This run uses the IHP SG13G2 PDK with a modified .lib file. The gates' delay, capacitance and power values were changed, so the results differ from those of the original IHP SG13G2. The other PDK files (.lef, .gds, wire RC) are unchanged.

**src/rtl/wb_downsizer.sv**
```systemverilog
// Wishbone width bridge: one wide classic request becomes a run of 32-bit beats.
// Unselected lanes are skipped; read beats are gathered into one wide response.
module wb_downsizer #(
    parameter int CACHE_WIDTH = 128
) (
    input  logic                     clk,
    input  logic                     rst,
    input  logic [31:0]              s_adr_i,
    input  logic [CACHE_WIDTH-1:0]   s_dat_i,
    output logic [CACHE_WIDTH-1:0]   s_dat_o,
    input  logic                     s_we_i,
    input  logic [CACHE_WIDTH/8-1:0] s_sel_i,
    input  logic                     s_stb_i,
    input  logic                     s_cyc_i,
    output logic                     s_ack_o,
    output logic                     s_err_o,
    output logic                     s_rty_o,
    output logic [31:0]              m_adr_o,
    output logic [31:0]              m_dat_o,
    input  logic [31:0]              m_dat_i,
    output logic                     m_we_o,
    output logic [3:0]               m_sel_o,
    output logic                     m_stb_o,
    output logic                     m_cyc_o,
    input  logic                     m_ack_i,
    input  logic                     m_err_i,
    input  logic                     m_rty_i
);
    localparam int BEATS     = CACHE_WIDTH / 32;
    localparam int SEL_WIDTH = CACHE_WIDTH / 8;
    localparam int AW        = $clog2(SEL_WIDTH);
    localparam int KW        = $clog2(BEATS);

    typedef enum logic [1:0] {IDLE, BEAT, DONE, FAIL} state_t;

    state_t                 state_q, state_d;
    logic [KW-1:0]          k_q, k_d;
    logic [31:0]            base_q, base_d;
    logic                   we_q, we_d;
    logic [SEL_WIDTH-1:0]   sel_q, sel_d;
    logic [CACHE_WIDTH-1:0] wdat_q, wdat_d;
    logic [CACHE_WIDTH-1:0] buf_q, buf_d;
    logic [31:0]            m_adr_q, m_adr_d;
    logic [31:0]            m_dat_q, m_dat_d;
    logic [3:0]             m_sel_q, m_sel_d;
    logic                   m_we_q, m_we_d;
    logic                   m_stb_q, m_stb_d;
    logic                   s_ack_q, s_ack_d;
    logic                   s_err_q, s_err_d;
    logic                   s_rty_q, s_rty_d;
    logic [BEATS-1:0]       rest;
    logic                   beat_d;
    logic                   unused_adr_lo;

    assign unused_adr_lo = ^s_adr_i[AW-1:0];

    function automatic logic [BEATS-1:0] lane_nz(input logic [SEL_WIDTH-1:0] sel);
        lane_nz = '0;
        for (int i = 0; i < BEATS; i++) lane_nz[i] = |sel[4*i +: 4];
    endfunction

    function automatic logic [KW-1:0] lowest(input logic [BEATS-1:0] m);
        lowest = '0;
        for (int i = BEATS - 1; i >= 0; i--) if (m[i]) lowest = KW'(i);
    endfunction

    always_comb begin
        state_d = state_q;
        k_d     = k_q;
        base_d  = base_q;
        we_d    = we_q;
        sel_d   = sel_q;
        wdat_d  = wdat_q;
        buf_d   = buf_q;
        s_err_d = 1'b0;
        s_rty_d = 1'b0;
        rest    = '0;
        // lanes still pending after the current one
        for (int i = 0; i < BEATS; i++)
            rest[i] = lane_nz(sel_q)[i] && (KW'(i) > k_q);
        unique case (state_q)
            IDLE: begin
                if (s_cyc_i && s_stb_i) begin
                    base_d = {s_adr_i[31:AW], {AW{1'b0}}};
                    we_d   = s_we_i;
                    sel_d  = s_sel_i;
                    wdat_d = s_dat_i;
                    buf_d  = '0;
                    if (|s_sel_i) begin
                        state_d = BEAT;
                        k_d     = lowest(lane_nz(s_sel_i));
                    end else begin
                        state_d = DONE;
                    end
                end
            end
            BEAT: begin
                if (!s_cyc_i) begin
                    state_d = IDLE;
                end else if (m_err_i || m_rty_i) begin
                    state_d = FAIL;
                    s_err_d = m_err_i;
                    s_rty_d = !m_err_i;
                end else if (m_ack_i) begin
                    if (!we_q) buf_d[{k_q, 5'b0} +: 32] = m_dat_i;
                    if (|rest) k_d = lowest(rest);
                    else state_d = DONE;
                end
            end
            DONE:    state_d = IDLE;
            FAIL:    state_d = IDLE;
            default: state_d = IDLE;
        endcase
        // outputs are registered copies of what the next state drives
        beat_d  = (state_d == BEAT);
        m_adr_d = beat_d ? base_d + {{(30-KW){1'b0}}, k_d, 2'b00} : m_adr_q;
        m_dat_d = beat_d ? wdat_d[{k_d, 5'b0} +: 32] : '0;
        m_sel_d = beat_d ? sel_d[{k_d, 2'b0} +: 4] : '0;
        m_we_d  = beat_d && we_d;
        m_stb_d = beat_d;
        s_ack_d = (state_d == DONE);
    end

    always_ff @(posedge clk or negedge rst) begin
        if (!rst) begin
            state_q <= IDLE;
            k_q     <= '0;
            base_q  <= '0;
            we_q    <= 1'b0;
            sel_q   <= '0;
            wdat_q  <= '0;
            buf_q   <= '0;
            m_adr_q <= '0;
            m_dat_q <= '0;
            m_sel_q <= '0;
            m_we_q  <= 1'b0;
            m_stb_q <= 1'b0;
            s_ack_q <= 1'b0;
            s_err_q <= 1'b0;
            s_rty_q <= 1'b0;
        end else begin
            state_q <= state_d;
            k_q     <= k_d;
            base_q  <= base_d;
            we_q    <= we_d;
            sel_q   <= sel_d;
            wdat_q  <= wdat_d;
            buf_q   <= buf_d;
            m_adr_q <= m_adr_d;
            m_dat_q <= m_dat_d;
            m_sel_q <= m_sel_d;
            m_we_q  <= m_we_d;
            m_stb_q <= m_stb_d;
            s_ack_q <= s_ack_d;
            s_err_q <= s_err_d;
            s_rty_q <= s_rty_d;
        end
    end

    assign s_dat_o = buf_q;
    assign s_ack_o = s_ack_q;
    assign s_err_o = s_err_q;
    assign s_rty_o = s_rty_q;
    assign m_adr_o = m_adr_q;
    assign m_dat_o = m_dat_q;
    assign m_sel_o = m_sel_q;
    assign m_we_o  = m_we_q;
    assign m_stb_o = m_stb_q;
    assign m_cyc_o = m_stb_q;

endmodule

```
**config.mk**
```make
export PLATFORM = ihp-sg13g2
export DESIGN_NAME = wb_downsizer
export DESIGN_NICKNAME = d
export VERILOG_FILES = /design/src/rtl/wb_downsizer.sv
export SDC_FILE = /design/constraint.sdc
export NUM_CORES = 1
export LEC_CHECK = 0
export ABC_AREA = 0
export ABC_CLOCK_PERIOD_IN_PS = 1700
export BUFFER_PORTS_ARGS = -buffer_cell sg13g2_buf_2
export CAP_MARGIN = 20
export CORE_MARGIN = 18
export CORE_UTILIZATION = 50
export CTS_BUF_LIST = sg13g2_buf_8
export CTS_CLUSTER_DIAMETER = 200
export CTS_CLUSTER_SIZE = 8
export DETAILED_ROUTE_END_ITERATION = 8
export GPL_TIMING_DRIVEN = 0
export LIB_FILES = /design/modified/sg13g2_stdcell_typ_1p20V_25C.lib
export PLACE_DENSITY = 0.77
export SETUP_SLACK_MARGIN = 0.4
export SYNTH_ARGS = -nofsm -noshare
export SYNTH_HDL_FRONTEND = slang
export SYNTH_SLANG_ARGS = --single-unit
export TNS_END_PERCENT = 50
```
**constraint.sdc**
```tcl
create_clock -name clk -period 1.7 [get_ports clk]
set_input_delay 0.085 -clock clk [delete_from_list [all_inputs] [get_ports clk]]
set_output_delay 0.085 -clock clk [all_outputs]
set_load 0.01 [all_outputs]
```
**ihp-sg13g2_excerpts/config.mk**
```make
# Excerpt of ihp-sg13g2/config.mk
# A value set with ?= is a default, which the design's own settings replace.
export DONT_USE_CELLS += \
sg13g2_lgcp_1 \
sg13g2_sighold \
sg13g2_slgcp_1 \
sg13g2_dfrbp_2
export IO_PLACER_V ?= Metal2
export IO_PLACER_H ?= Metal3
export CORE_MARGIN ?= 17.5
export PLACE_DENSITY ?= 0.65
export MIN_ROUTING_LAYER    ?= Metal2
export MAX_ROUTING_LAYER    ?= Metal5
```
**ihp-sg13g2_excerpts/tech.lef**
```lef
# Excerpt of ihp-sg13g2/lef/sg13g2_tech.lef
LAYER Metal2
  TYPE ROUTING ;
  DIRECTION VERTICAL ;
  PITCH 0.48 ;
  WIDTH 0.20 ;
END Metal2
LAYER Metal3
  TYPE ROUTING ;
  DIRECTION HORIZONTAL ;
  PITCH 0.42 ;
  WIDTH 0.20 ;
END Metal3
LAYER Metal4
  TYPE ROUTING ;
  DIRECTION VERTICAL ;
  PITCH 0.48 ;
  WIDTH 0.20 ;
END Metal4
LAYER Metal5
  TYPE ROUTING ;
  DIRECTION HORIZONTAL ;
  PITCH 0.42 ;
  WIDTH 0.20 ;
END Metal5
# Excerpt of ihp-sg13g2/lef/sg13g2_stdcell.lef
SITE CoreSite
  CLASS CORE ;
  SIZE 0.48 BY 3.78 ;
END CoreSite
```
**ihp-sg13g2_excerpts/setRC.tcl**
```tcl
# Excerpt of ihp-sg13g2/setRC.tcl
# Resistance in kohm and capacitance in pF, per um of wire. Final timing uses extracted values instead.
set_layer_rc -layer Metal2 -resistance 2.53519E-03 -capacitance 1.69121E-04
set_layer_rc -layer Metal3 -resistance 1.54329E-03 -capacitance 1.82832E-04
set_layer_rc -layer Metal4 -resistance 6.31424E-04 -capacitance 1.66454E-04
set_layer_rc -layer Metal5 -resistance 6.84051E-04 -capacitance 8.57431E-05
set_wire_rc -signal -resistance 2.07259E-03 -capacitance 1.73072E-04
set_wire_rc -clock -resistance 2.48603E-03 -capacitance 1.44812E-04
```
**ihp-sg13g2_excerpts/modified/cells.lib**
```liberty
/* modified .lib: these are not the original PDK's values */
/* Excerpt of the modified library that the flow read. Cells: for some kinds of gate, the type with
   the most total area after synthesis. Some cells of the worst setup path after synthesis are
   included. Some of that path's arcs have their delay table, with only the index points near the
   path's slews and loads. Of an arc's conditions, only those that set its delay on the path are
   kept. Further tables are examples, with their first few index points only. Other cells,
   attributes and tables are omitted. */
/* /design/modified/sg13g2_stdcell_typ_1p20V_25C.lib (modified) */
library (sg13g2_stdcell_typ_1p20V_25C) {
  delay_model : table_lookup;
  capacitive_load_unit (1,pf);
  leakage_power_unit : "1pW";
  time_unit : "1ns";
  voltage_unit : "1V";
  nom_voltage : 1.2;
  power_lut_template (POWER_7x7ds1) {
    variable_1 : input_transition_time;
    variable_2 : total_output_net_capacitance;
  }
  lu_table_template (TIMING_DELAY_7x7ds1) {
    variable_1 : input_net_transition;
    variable_2 : total_output_net_capacitance;
  }
  power_lut_template (passive_POWER_7x1ds1) {
    variable_1 : input_transition_time;
  }
  cell (sg13g2_a21o_1) {
    area : 12.7008;
    pin (X) {
      direction : "output";
      function : "((A1*A2)+B1)";
      timing () {
        related_pin : "A2";
        timing_sense : positive_unate;
        timing_type : combinational;
        when : "!B1";
        cell_rise (TIMING_DELAY_7x7ds1) {
          index_1 ("0.0186, 0.0966, 0.174");
          index_2 ("0.001, 0.0234");
          values ( \
            "0.0787625, 0.144409", \
            "0.109657, 0.175697", \
            "0.132219, 0.199278" \
          );
        }
      }
    }
    pin (A1) {
      direction : "input";
      capacitance : 0.00375026;
      rise_capacitance : 0.00373977;
      fall_capacitance : 0.00376076;
    }
    pin (A2) {
      direction : "input";
      capacitance : 0.00387413;
      rise_capacitance : 0.00393492;
      fall_capacitance : 0.00381333;
    }
    pin (B1) {
      direction : "input";
      capacitance : 0.00363165;
      rise_capacitance : 0.00372042;
      fall_capacitance : 0.00354289;
    }
  }
  cell (sg13g2_a21oi_1) {
    area : 9.072;
    cell_leakage_power : 45.7908;
    pin (Y) {
      direction : "output";
      function : "!((A1*A2)+B1)";
    }
    pin (A1) {
      direction : "input";
      capacitance : 0.00415921;
      rise_capacitance : 0.00412057;
      fall_capacitance : 0.00419785;
    }
    pin (A2) {
      direction : "input";
      capacitance : 0.0042083;
      rise_capacitance : 0.00427223;
      fall_capacitance : 0.00414436;
    }
    pin (B1) {
      direction : "input";
      capacitance : 0.00397204;
      rise_capacitance : 0.00406934;
      fall_capacitance : 0.00387475;
    }
  }
  cell (sg13g2_and2_1) {
    area : 9.072;
    cell_leakage_power : 52.2918;
    pin (X) {
      direction : "output";
      function : "(A*B)";
      timing () {
        related_pin : "A";
        timing_sense : positive_unate;
        timing_type : combinational;
        cell_rise (TIMING_DELAY_7x7ds1) {
          index_1 ("0.0186, 0.0966");
          index_2 ("0.001, 0.0234, 0.039");
          values ( \
            "0.0649715, 0.13238, 0.175209", \
            "0.0965175, 0.16488, 0.207635" \
          );
        }
      }
    }
    pin (A) {
      direction : "input";
      capacitance : 0.00277139;
      rise_capacitance : 0.00277336;
      fall_capacitance : 0.00276941;
    }
    pin (B) {
      direction : "input";
      capacitance : 0.00276437;
      rise_capacitance : 0.00282256;
      fall_capacitance : 0.00270619;
    }
  }
  cell (sg13g2_buf_1) {
    area : 7.2576;
    cell_leakage_power : 55.1585;
    pin (X) {
      direction : "output";
      function : "A";
      timing () {
        related_pin : "A";
        timing_sense : positive_unate;
        timing_type : combinational;
        cell_rise (TIMING_DELAY_7x7ds1) {
          index_1 ("0.0186, 0.0966");
          index_2 ("0.001, 0.0234, 0.039");
          values ( \
            "0.0372757, 0.0864863, 0.119168", \
            "0.0622307, 0.111921, 0.144656" \
          );
        }
      }
    }
    pin (A) {
      direction : "input";
      capacitance : 0.00242183;
      rise_capacitance : 0.00245322;
      fall_capacitance : 0.00239043;
    }
  }
  cell (sg13g2_dfrbpq_1) {
    area : 48.9888;
    cell_leakage_power : 413.518;
    pin (Q) {
      direction : "output";
      function : "IQ";
      timing () {
        related_pin : "CLK";
        timing_sense : non_unate;
        timing_type : rising_edge;
        cell_rise (TIMING_DELAY_7x7ds1) {
          index_1 ("0.0186, 0.0966");
          index_2 ("0.001, 0.0234");
          values ( \
            "0.101603, 0.144011", \
            "0.126024, 0.168806" \
          );
        }
      }
    }
    pin (CLK) {
      direction : "input";
      capacitance : 0.00329592;
      rise_capacitance : 0.00353353;
      fall_capacitance : 0.00301871;
      internal_power () {
        rise_power (passive_POWER_7x1ds1) {
          index_1 ("0.0186, 0.0966, 0.174");
          values ( \
            "0.0108259, 0.0104473, 0.0104732" \
          );
        }
      }
    }
    pin (D) {
      direction : "input";
      capacitance : 0.00168935;
      rise_capacitance : 0.00167734;
      fall_capacitance : 0.00170137;
    }
    pin (RESET_B) {
      direction : "input";
      capacitance : 0.00605313;
      rise_capacitance : 0.00606494;
      fall_capacitance : 0.00604327;
    }
    ff (IQ,IQN) {
      clear : "RESET_B'";
      clocked_on : "CLK";
      next_state : "D";
    }
  }
  cell (sg13g2_inv_1) {
    area : 5.4432;
    cell_leakage_power : 43.4722;
    pin (Y) {
      direction : "output";
      function : "!(A)";
    }
    pin (A) {
      direction : "input";
      capacitance : 0.00349829;
      rise_capacitance : 0.00356142;
      fall_capacitance : 0.00343517;
    }
  }
  cell (sg13g2_inv_2) {
    area : 7.2576;
    pin (Y) {
      direction : "output";
      function : "!(A)";
      timing () {
        related_pin : "A";
        timing_sense : negative_unate;
        timing_type : combinational;
        cell_rise (TIMING_DELAY_7x7ds1) {
          index_1 ("0.0186, 0.0966");
          index_2 ("0.001, 0.0468");
          values ( \
            "0.0178818, 0.0843021", \
            "0.0336635, 0.126716" \
          );
        }
      }
    }
    pin (A) {
      direction : "input";
      capacitance : 0.00692335;
      rise_capacitance : 0.00704721;
      fall_capacitance : 0.00679949;
    }
  }
  cell (sg13g2_mux2_1) {
    area : 18.144;
    cell_leakage_power : 165.047;
    pin (X) {
      direction : "output";
      function : "(!S*A0)+(S*A1)";
      internal_power () {
        related_pin : "S";
        rise_power (POWER_7x7ds1) {
          index_1 ("0.0186, 0.0966");
          index_2 ("0.001, 0.0234, 0.039");
          values ( \
            "0.0135244, 0.0140915, 0.0141325", \
            "0.0133883, 0.0139266, 0.0140136" \
          );
        }
      }
    }
    pin (A0) {
      direction : "input";
      capacitance : 0.00408741;
      rise_capacitance : 0.00414982;
      fall_capacitance : 0.00402498;
    }
    pin (A1) {
      direction : "input";
      capacitance : 0.00424038;
      rise_capacitance : 0.00430254;
      fall_capacitance : 0.00417821;
    }
    pin (S) {
      direction : "input";
      capacitance : 0.00742396;
      rise_capacitance : 0.00749199;
      fall_capacitance : 0.00735592;
    }
  }
  cell (sg13g2_mux4_1) {
    area : 38.1024;
    pin (X) {
      direction : "output";
      function : "(A0*(!S0*!S1))+(A1*(S0*!S1))+(A2*(!S0*S1))+(A3*(S0*S1))";
      timing () {
        related_pin : "S0";
        timing_sense : negative_unate;
        timing_type : combinational;
        when : "(A2 * !A3 * S1)";
        cell_fall (TIMING_DELAY_7x7ds1) {
          index_1 ("0.0186, 0.0966, 0.174");
          index_2 ("0.001, 0.0234, 0.039");
          values ( \
            "0.226009, 0.319904, 0.366566", \
            "0.271936, 0.365668, 0.412455", \
            "0.301235, 0.394864, 0.441143" \
          );
        }
      }
    }
    pin (A0) {
      direction : "input";
      capacitance : 0.00409013;
      rise_capacitance : 0.00415404;
      fall_capacitance : 0.00402621;
    }
    pin (A1) {
      direction : "input";
      capacitance : 0.00405682;
      rise_capacitance : 0.00411681;
      fall_capacitance : 0.00399684;
    }
    pin (A2) {
      direction : "input";
      capacitance : 0.00408814;
      rise_capacitance : 0.00414952;
      fall_capacitance : 0.00402677;
    }
    pin (A3) {
      direction : "input";
      capacitance : 0.00417893;
      rise_capacitance : 0.00423858;
      fall_capacitance : 0.00411926;
    }
    pin (S0) {
      direction : "input";
      capacitance : 0.0121257;
      rise_capacitance : 0.0144511;
      fall_capacitance : 0.00980034;
    }
    pin (S1) {
      direction : "input";
      capacitance : 0.00737653;
      rise_capacitance : 0.00745775;
      fall_capacitance : 0.00729532;
    }
  }
  cell (sg13g2_nand2_1) {
    area : 7.2576;
    cell_leakage_power : 46.31;
    pin (Y) {
      direction : "output";
      function : "!(A*B)";
      internal_power () {
        related_pin : "B";
        rise_power (POWER_7x7ds1) {
          index_1 ("0.0186, 0.0966, 0.174");
          index_2 ("0.001, 0.0234, 0.039");
          values ( \
            "0.00184142, 0.0019807, 0.0019574", \
            "0.00169741, 0.0018522, 0.0018571", \
            "0.00180724, 0.00179398, 0.00182901" \
          );
        }
      }
    }
    pin (A) {
      direction : "input";
      capacitance : 0.00297251;
      rise_capacitance : 0.00301547;
      fall_capacitance : 0.00292955;
    }
    pin (B) {
      direction : "input";
      capacitance : 0.00306746;
      rise_capacitance : 0.00318891;
      fall_capacitance : 0.00294601;
    }
  }
  cell (sg13g2_nand3_1) {
    area : 9.072;
    pin (Y) {
      direction : "output";
      function : "!(A*B*C)";
      timing () {
        related_pin : "C";
        timing_sense : negative_unate;
        timing_type : combinational;
        cell_fall (TIMING_DELAY_7x7ds1) {
          index_1 ("0.0186, 0.0966, 0.174");
          index_2 ("0.001, 0.0234");
          values ( \
            "0.0520075, 0.175187", \
            "0.0754325, 0.203624", \
            "0.090899, 0.227667" \
          );
        }
      }
    }
    pin (A) {
      direction : "input";
      capacitance : 0.00296616;
      rise_capacitance : 0.00300321;
      fall_capacitance : 0.00292911;
    }
    pin (B) {
      direction : "input";
      capacitance : 0.00309977;
      rise_capacitance : 0.00320836;
      fall_capacitance : 0.00299119;
    }
    pin (C) {
      direction : "input";
      capacitance : 0.00306855;
      rise_capacitance : 0.00319326;
      fall_capacitance : 0.00294383;
    }
  }
  cell (sg13g2_nor4_1) {
    area : 10.8864;
    cell_leakage_power : 64.8452;
    pin (Y) {
      direction : "output";
      function : "!(A+B+C+D)";
      timing () {
        related_pin : "A";
        timing_sense : negative_unate;
        timing_type : combinational;
        cell_rise (TIMING_DELAY_7x7ds1) {
          index_1 ("0.0186, 0.0966");
          index_2 ("0.001, 0.0234, 0.039");
          values ( \
            "0.0984895, 0.325212, 0.481074", \
            "0.119987, 0.347372, 0.503629" \
          );
        }
      }
    }
    pin (A) {
      direction : "input";
      capacitance : 0.00319582;
      rise_capacitance : 0.00315907;
      fall_capacitance : 0.00323257;
    }
    pin (B) {
      direction : "input";
      capacitance : 0.00321321;
      rise_capacitance : 0.00320344;
      fall_capacitance : 0.00322297;
    }
    pin (C) {
      direction : "input";
      capacitance : 0.00318039;
      rise_capacitance : 0.0031952;
      fall_capacitance : 0.00316557;
    }
    pin (D) {
      direction : "input";
      capacitance : 0.00303087;
      rise_capacitance : 0.00312917;
      fall_capacitance : 0.00293258;
    }
  }
  cell (sg13g2_o21ai_1) {
    area : 9.072;
    cell_leakage_power : 100.046;
    pin (Y) {
      direction : "output";
      function : "!((A1+A2)*B1)";
      timing () {
        related_pin : "A1";
        timing_sense : negative_unate;
        timing_type : combinational;
        cell_rise (TIMING_DELAY_7x7ds1) {
          index_1 ("0.0186, 0.0966, 0.174");
          index_2 ("0.001, 0.0234");
          values ( \
            "0.0461206, 0.154303", \
            "0.0657903, 0.176662", \
            "0.07858, 0.195798" \
          );
        }
      }
    }
    pin (A1) {
      direction : "input";
      capacitance : 0.00384357;
      rise_capacitance : 0.00394917;
      fall_capacitance : 0.00373797;
    }
    pin (A2) {
      direction : "input";
      capacitance : 0.00380828;
      rise_capacitance : 0.0040214;
      fall_capacitance : 0.00359517;
    }
    pin (B1) {
      direction : "input";
      capacitance : 0.00365898;
      rise_capacitance : 0.00376157;
      fall_capacitance : 0.00355639;
    }
  }
  cell (sg13g2_or2_1) {
    area : 9.072;
    pin (X) {
      direction : "output";
      function : "(A+B)";
      timing () {
        related_pin : "B";
        timing_sense : positive_unate;
        timing_type : combinational;
        cell_fall (TIMING_DELAY_7x7ds1) {
          index_1 ("0.0186, 0.0966");
          index_2 ("0.001, 0.0234");
          values ( \
            "0.0584911, 0.102541", \
            "0.0802244, 0.124862" \
          );
        }
      }
    }
    pin (A) {
      direction : "input";
      capacitance : 0.00274031;
      rise_capacitance : 0.00272982;
      fall_capacitance : 0.00275079;
    }
    pin (B) {
      direction : "input";
      capacitance : 0.0025498;
      rise_capacitance : 0.00260735;
      fall_capacitance : 0.00249225;
    }
  }
  cell (sg13g2_or4_1) {
    area : 14.5152;
    cell_leakage_power : 55.849;
    pin (X) {
      direction : "output";
      function : "(A+B+C+D)";
    }
    pin (A) {
      direction : "input";
      capacitance : 0.00287251;
      rise_capacitance : 0.00288713;
      fall_capacitance : 0.00285789;
    }
    pin (B) {
      direction : "input";
      capacitance : 0.00277184;
      rise_capacitance : 0.0028108;
      fall_capacitance : 0.00273289;
    }
    pin (C) {
      direction : "input";
      capacitance : 0.00273547;
      rise_capacitance : 0.00279206;
      fall_capacitance : 0.0026789;
    }
    pin (D) {
      direction : "input";
      capacitance : 0.00264434;
      rise_capacitance : 0.00276009;
      fall_capacitance : 0.00252859;
    }
  }
  cell (sg13g2_xnor2_1) {
    area : 14.5152;
    cell_leakage_power : 91.5405;
    pin (Y) {
      direction : "output";
      function : "!(A^B)";
      timing () {
        related_pin : "A";
        timing_sense : non_unate;
        timing_type : combinational;
        cell_rise (TIMING_DELAY_7x7ds1) {
          index_1 ("0.0186, 0.0966, 0.174");
          index_2 ("0.001, 0.0234, 0.039");
          values ( \
            "0.0582038, 0.199464, 0.295691", \
            "0.0876734, 0.233884, 0.330501", \
            "0.105981, 0.263613, 0.361064" \
          );
        }
      }
    }
    pin (A) {
      direction : "input";
      capacitance : 0.00803916;
      rise_capacitance : 0.00808662;
      fall_capacitance : 0.0079917;
    }
    pin (B) {
      direction : "input";
      capacitance : 0.00727628;
      rise_capacitance : 0.00730674;
      fall_capacitance : 0.00724582;
    }
  }
}
```
# results with the modified .lib
Word level (Yosys, flattened, before mapping)
Cells that the tools add are included.

cells by class
  mux-type cells = 44
  $add $sub $neg = 2
  shift-type cells = 4
  equality and inequality tests = 10
  reductions and logical operators = 20
  order comparisons = 3

operator list
  operator                                                 count
  2-to-1 mux 128 bit                                       7
  one-hot mux 128 bit (2 select lines)                     1
  bitwise mux 128 bit                                      1
  variable shift 32 x 9 -> 128 bit (first input constant)  1
  indexed part select 128 x 8 -> 32 bit                    1
  indexed part select 32 x 9 -> 128 bit                    1
  2-to-1 mux 32 bit                                        3
  2-to-1 mux 2 bit                                         19
  adder 32 x 4 -> 32 bit                                   1
  2-to-1 mux 16 bit                                        2
  OR reduction 4 bit                                       7
  OR reduction 16 bit                                      1
  indexed part select 16 x 5 -> 4 bit                      1
  inequality test 2 bit (second input constant)            5
  negator 7 -> 9 bit                                       1
  2-to-1 mux 1 bit                                         8
  == test 2 bit (second input constant)                    3
  one-hot mux 2 bit (3 select lines)                       1
  AND reduction 6 bit                                      1
  logical AND 1 bit                                        5
  == test 2 x 1 -> 1 bit (second input constant)           2
  > comparator 2 bit (first input constant)                2
  2-to-1 mux 4 bit                                         1
  one-hot mux 2 bit (2 select lines)                       1
  7 further kinds                                          7

word-level totals
  logic and storage cells = 98
  output and inout bits = 202
  register bits = 382
  bits of input ports = 216

Depth between registers and ports, before layout
  depth after elaboration = 12
  mapped depth = 14
  mapped depth without buffers = 10

Least setup slack after synthesis
No wires, ideal clock.

  path kind = input -> register
  start point = in s_cyc_i
  end point = reg m_dat_q[10], in the netlist m_dat_o[10]
  buffers on the path = 4
  arrival = 1.372 ns
  setup slack = 0.252 ns
  stages = 12
  cells stage by stage = buf_4 and2_1 buf_1 a21o_1 nand3_1 or2_1 and2_2 inv_2 buf_2 buf_4 mux4_1 and2_1

between the ends
  longest elaborated chain between the ends = 5
  elaborated cells on any way between the ends = 12
  those cells by class = 1 x eq/ne; 1 x shift; 9 x mux; 1 x reduce/logical

RTL lines
  what                                                                             line      source
  start, declared                                                                  14        input logic s_cyc_i,
  logical AND 1 bit                                                                83        if (s_cyc_i && s_stb_i) begin
  2-to-1 mux 2 bit or 2-to-1 mux 128 bit (tied branches)                           83
  one-hot mux 2 bit (2 select lines), or another cell as far along                 81        unique case (state_q)
  indexed part select 128 x 8 -> 32 bit or == test 2 x 1 -> 1 bit (tied branches)  117, 115
  2-to-1 mux 32 bit (*)                                                            117       m_dat_d = beat_d ? wdat_d[{k_d, 5'b0} +: 32] : '0;
  net m_dat_d[10]                                                                  44        logic [31:0] m_dat_q, m_dat_d;
  end signal, assigned                                                             150       m_dat_q <= m_dat_d;
  end, declared                                                                    44

Mark *: on every way through the listed nets, which the timed path passes. The rest lies on a longest branch.
A chain may end at the register's enable or synchronous reset.

Worst setup path after layout
  start point = reg state_q[1]
  end point = reg m_adr_q[26], in the netlist m_adr_o[26]

between the ends
  longest elaborated chain between the ends = 6
  elaborated cells on any way between the ends = 15
  those cells by class = 1 x add/sub; 4 x eq/ne; 8 x mux; 2 x reduce/logical

RTL lines
  what                                                            line  source
  start, declared                                                 36    state_t state_q, state_d;
  start signal, assigned                                          142   state_q <= state_d;
  branches (longest 6 deep; another with adder 32 x 4 -> 32 bit)  -
  end signal, assigned                                            149   m_adr_q <= m_adr_d;
  end, declared                                                   43    logic [31:0] m_adr_q, m_adr_d;

Several ways; the timed one is not identified.

Cells and area after synthesis, for the excerpt's cell types
cells by type
  library cell      count  area of all instances (µm²)
  dfrbpq_1          382    18713.7
  mux2_1            170    3084.5
  nand2_1           217    1574.9
  o21ai_1           161    1460.6
  mux4_1            36     1371.7
  and2_1            55     499.0
  buf_1             52     377.4
  nand3_1           32     290.3
  or4_1             14     203.2
  xnor2_1           13     188.7
  a21oi_1           16     145.2
  nor4_1            12     130.6
  inv_1             15     81.6
  or2_1             8      72.6
  a21o_1            3      38.1
  inv_2             3      21.8
  other types (20)  116    1244.5
  total             1305   29498.3

Cell delays on the worst setup path before layout
No wires, ideal clock.

launch
  path kind = input -> register
  arrival at the input port = 0.0850 ns

arc by arc
  library cell  arc    edges       input slew (ns)  fanout  load (pF)  arc delay (ns)  output arrival (ns)
  buf_4         A->X   rise->rise  0.0000           6       0.0204     0.0575          0.1425
  and2_1        A->X   rise->rise  0.0276           1       0.0024     0.0730          0.2155
  buf_1         A->X   rise->rise  0.0242           5       0.0163     0.0728          0.2882
  a21o_1        A2->X  rise->rise  0.0568           1       0.0032     0.1003          0.3886
  nand3_1       C->Y   rise->fall  0.0293           1       0.0025     0.0635          0.4521
  or2_1         B->X   fall->fall  0.0514           1       0.0028     0.0711          0.5232
  and2_2        A->X   fall->fall  0.0190           2       0.0148     0.0874          0.6106
  inv_2         A->Y   fall->rise  0.0381           3       0.0101     0.0364          0.6470
  buf_2         A->X   rise->rise  0.0314           10      0.1136     0.1694          0.8164
  buf_4         A->X   rise->rise  0.1792           10      0.1445     0.1939          1.0103
  mux4_1        S0->X  rise->fall  0.1192           1       0.0027     0.2876          1.2980
  and2_1        B->X   fall->fall  0.0459           1       0.0017     0.0743          1.3723

end of the path
  arrival = 1.3723 ns
  required time = 1.6239 ns
  setup slack = 0.2516 ns

# results with the modified .lib
==> results.cfg <==
[power_and_ir_drop]
pwr-share-seq = 0.558
clock_power_share = 0.213
intPower_uw = 20850
p_leak_uw = 0.7495
power_density_nw_per_um2 = 661.0
irDropWorstVdd_mv = 9.664
power_frac_comb = 0.228
p_sw_frac = 0.2065
power_uw = 26280
p_switching_uw = 5426

[clock_network]
ctsRootBufferMaster = buf_8
clkTransAtPathRegs_ps = 30
cts_tree = built
cts_buffers = 57
h-tree-depth = 3
clock-sinks = 382
clk_path_buf_depth = 3
clk_latency_ps = 220

[critical_path]
r2r_setup_slack_ps = 200
arrival_ps = 1640
worstRegToRegCells = 16
setup.worst_path.start = state_q[1]
cpMaxStageDelayCell = mux2_1
cp.required_ps = 1840
crit_chain = buf_8, or2_1, buf_8, nor2_2, buf_8, buf_2, mux2_1, nor2b_2, nand3_1, buf_2, or4_1, buf_8, buf_16, buf_16, or4_1, nand4_1
r2r-end = m_adr_o[26]
critPathKind = register to register
start_kind = register
r2r_start = state_q[1]
crit_path_frequent_cell = buf_8
slowest_delay_ps = 190
cp_max_fo = 8
end_kind = register

[global_route]
grt_overflow = 0
grt_pass1_vias = 13943
grt_max_degree = 9
antenna_found_initial = 0
grt_pass1_wl_um = 112100
grt_use_total = 0.1271

[synthesis]
synthFlopType = dfrbpq_1
synth_xor_area_frac = 0.007381
synth-seq-area-share = 0.6344
ys_ff_latch = 382
synth_compound_area_frac = 0.05892
muxShareOfSynthArea = 0.1517
syn_inst = 1305
syn_nets = 1521
synth_area_um2 = 29500
synth_area_per_cell_um2 = 22.60
ys_warn_count = 1
synth_comb_area_leader = multiplexers
synth.distinct_cells = 36
synthSimpleGateAreaFrac = 0.1162

[routing]
drt_wl_total_um = 79690
drtPass1Iterations = 5
drtIter0Drc = 842
viasPerCell = 6.546
avgRoutedWirePerCell_um = 38.48
ant_nets = 0
vias = 13556
drcViolationCount = 0

[floorplan]
core_area_um2 = 58640
die_y_um = 278.9
dieArea_um2 = 77780
fp.dieW_um = 278.9
taps = 0
rows = 64
pin_count = 418
start_util = 0.5030

[min_path]
whs_endpoint = s_err_o
hold_class = input port to register
whs_path_depth = 2
hp-start = m_err_i

[timing]
rsz0062_at_grt = yes
drv_slew = 0
holdWs_ps = 31.19
fmax_ghz = 0.6652
timing.final.crit_share = 0.8844
hold_viol = 0
setup_violations = 0
fin_crit_ps = 1503
worst-slew-pin-transition_ps = 426.9
relSlewSlack = 0.8297
drv_fanout = 0
skew_ps = 10.70

[cells_and_area]
drive_gt1_frac = 0.3322
synthToLayoutAreaGrowth_pct = 34.77
antenna_cells = 0
final_nets = 2288
fillCellCount = 2481

[run_status]
outcome = complete, no violations

[placement]
gp_congestion = 0.5951
port_buffers = 412
dp_hpwl_um = 59570

[flow_run]
cap_violations = 0
registers in the layout, indices dropped and copies added (netlist names):
name,cells
m_we_o,1
m_adr_o,32
wdat_q,128
s_ack_o,1
we_q,1
s_err_o,1
s_dat_o,128
m_cyc_o,1
k_q,2
base_q,32
m_dat_o,32
s_rty_o,1
state_q,2
m_sel_o,4
sel_q,16
what timing repair did:
action	CTS	global route
hold endpoints to repair	1	0
setup buffers	100	55
gates resized for setup	254	84
pin swaps	77	39
endpoints found under the setup margin	344	189
gates cloned	0	0
hold buffers	2	0
cell type report:
class / count / area (µm²) / area share
Inverter: 18 / 121.6 / 0.003058
Multi-Input combinational cell: 813 / 10040 / 0.2527
Buffer: 92 / 1791 / 0.04505
Clock inverter: 1 / 7.258 / 0.0001826
Sequential cell: 382 / 18720 / 0.4708
Clock buffer: 57 / 1344 / 0.03382
Timing Repair Buffer: 708 / 7731 / 0.1945
critical path, delay by kind of cell (launching register included):
kind                   cells  cell delay, ps
DFF                        1             120
muxes                      1             190
buffers and inverters      8             510
and+or+nand+nor            7             600
stage by stage:
stage                     instance area [µm²]  cells  utilization  setup slack (ps)  TNS (ps)
after floorplan                         29620   1305            -             343.7         0
after global placement                  33350   1717       0.5688             -2413   -824870
after detailed placement                34360   1856       0.5860            -651.4    -64580
after CTS                               38740   2016       0.6606             238.3         0
after global routing                    39760   2071       0.6779             100.9         0
final                                   39760   2071       0.6779             196.6         0
power groups by stage:
stage / combinational [µW] / sequential, µW / clock (µW)
4_1_cts: 5650 / 14700 / 5590
2_1_floorplan: 2810 / 14700 / 0
6_report: 6000 / 14700 / 5600
3_5_place_dp: 4800 / 14700 / 0
3_3_place_gp: 4530 / 14800 / 0
5_1_grt: 6340 / 14800 / 5920
cells by family (layout without fill, tap and decap cells):
| family | count (synthesis) | in the layout |
|---|---|---|
| AND/OR/NAND/NOR | 403 | 403 |
| flip-flops | 382 | 382 |
| multiplexers | 207 | 207 |
| AO/OA/AOI/OAI | 188 | 188 |
| buffers and inverters | 110 | 876 |
| XOR/XNOR | 15 | 15 |
per-layer routing:
metal	wire length, µm	vias up	global-route usage
Metal2	38560	6591	0.2966
Metal1	-	6449	-
Metal5	64	-	0
Metal4	3790	11	0.005567
Metal3	37280	505	0.2144
worst max-delay path by stage:
stage	to	slack, ps	cells after the start
after floorplan	m_adr_o[19]	340	11
after global placement	s_dat_o[11]	-2410	1
after detailed placement	m_dat_o[17]	-650	13
after CTS	m_adr_o[25]	240	17
after global routing	m_adr_o[26]	100	15
final	m_adr_o[26]	200	16
layout by cell type, fill, tap and decap left out, types with 4 or more instances in the layout:
cell type    n
nor4_1       4
and2_1      55
nand2b_1     9
nor4_2       8
nand4_1     21
nor3_2       5
or4_1       14
nor2_2       4
nor3_1       4
mux2_2       8
mux4_1      36
o21ai_1    161
xnor2_1     13
a22oi_1      6
dfrbpq_1   381
inv_2        4
a21oi_1     13
nor2_1       8
nand3_1     32
inv_1       13
nand2_1    210
buf_8      105
buf_4       17
mux2_1     163
buf_16      51
nand2_2      9
buf_1      215
buf_2      467
or2_1        8
synth_stat cells (2+ instances only):
library cell,n,share of area
nand3b_1,2,0.00086
inv_1,15,0.0028
nand3_1,32,0.0098
buf_1,52,0.013
nor3_1,9,0.0028
nor4_1,12,0.0044
dfrbpq_1,382,0.63
nor2b_1,2,0.00062
buf_4,7,0.0034
nor2_1,9,0.0022
a21oi_1,16,0.0049
inv_2,3,0.00074
or2_1,8,0.0025
and3_1,2,0.00086
buf_8,3,0.0024
mux2_1,170,0.10
and2_1,55,0.017
nand2b_1,9,0.0028
nor2b_2,2,0.00086
or4_1,14,0.0069
o21ai_1,161,0.050
nand2_2,2,0.00074
buf_2,30,0.0092
xnor2_1,13,0.0064
a22oi_1,6,0.0022
nand4_1,21,0.0078
nand2_1,217,0.053
mux4_1,36,0.047
xor2_1,2,0.00098
a221oi_1,2,0.00098
or3_1,2,0.00086
a21o_1,3,0.0013
nor2_2,3,0.0011
(Power assumes the default switching activity.)
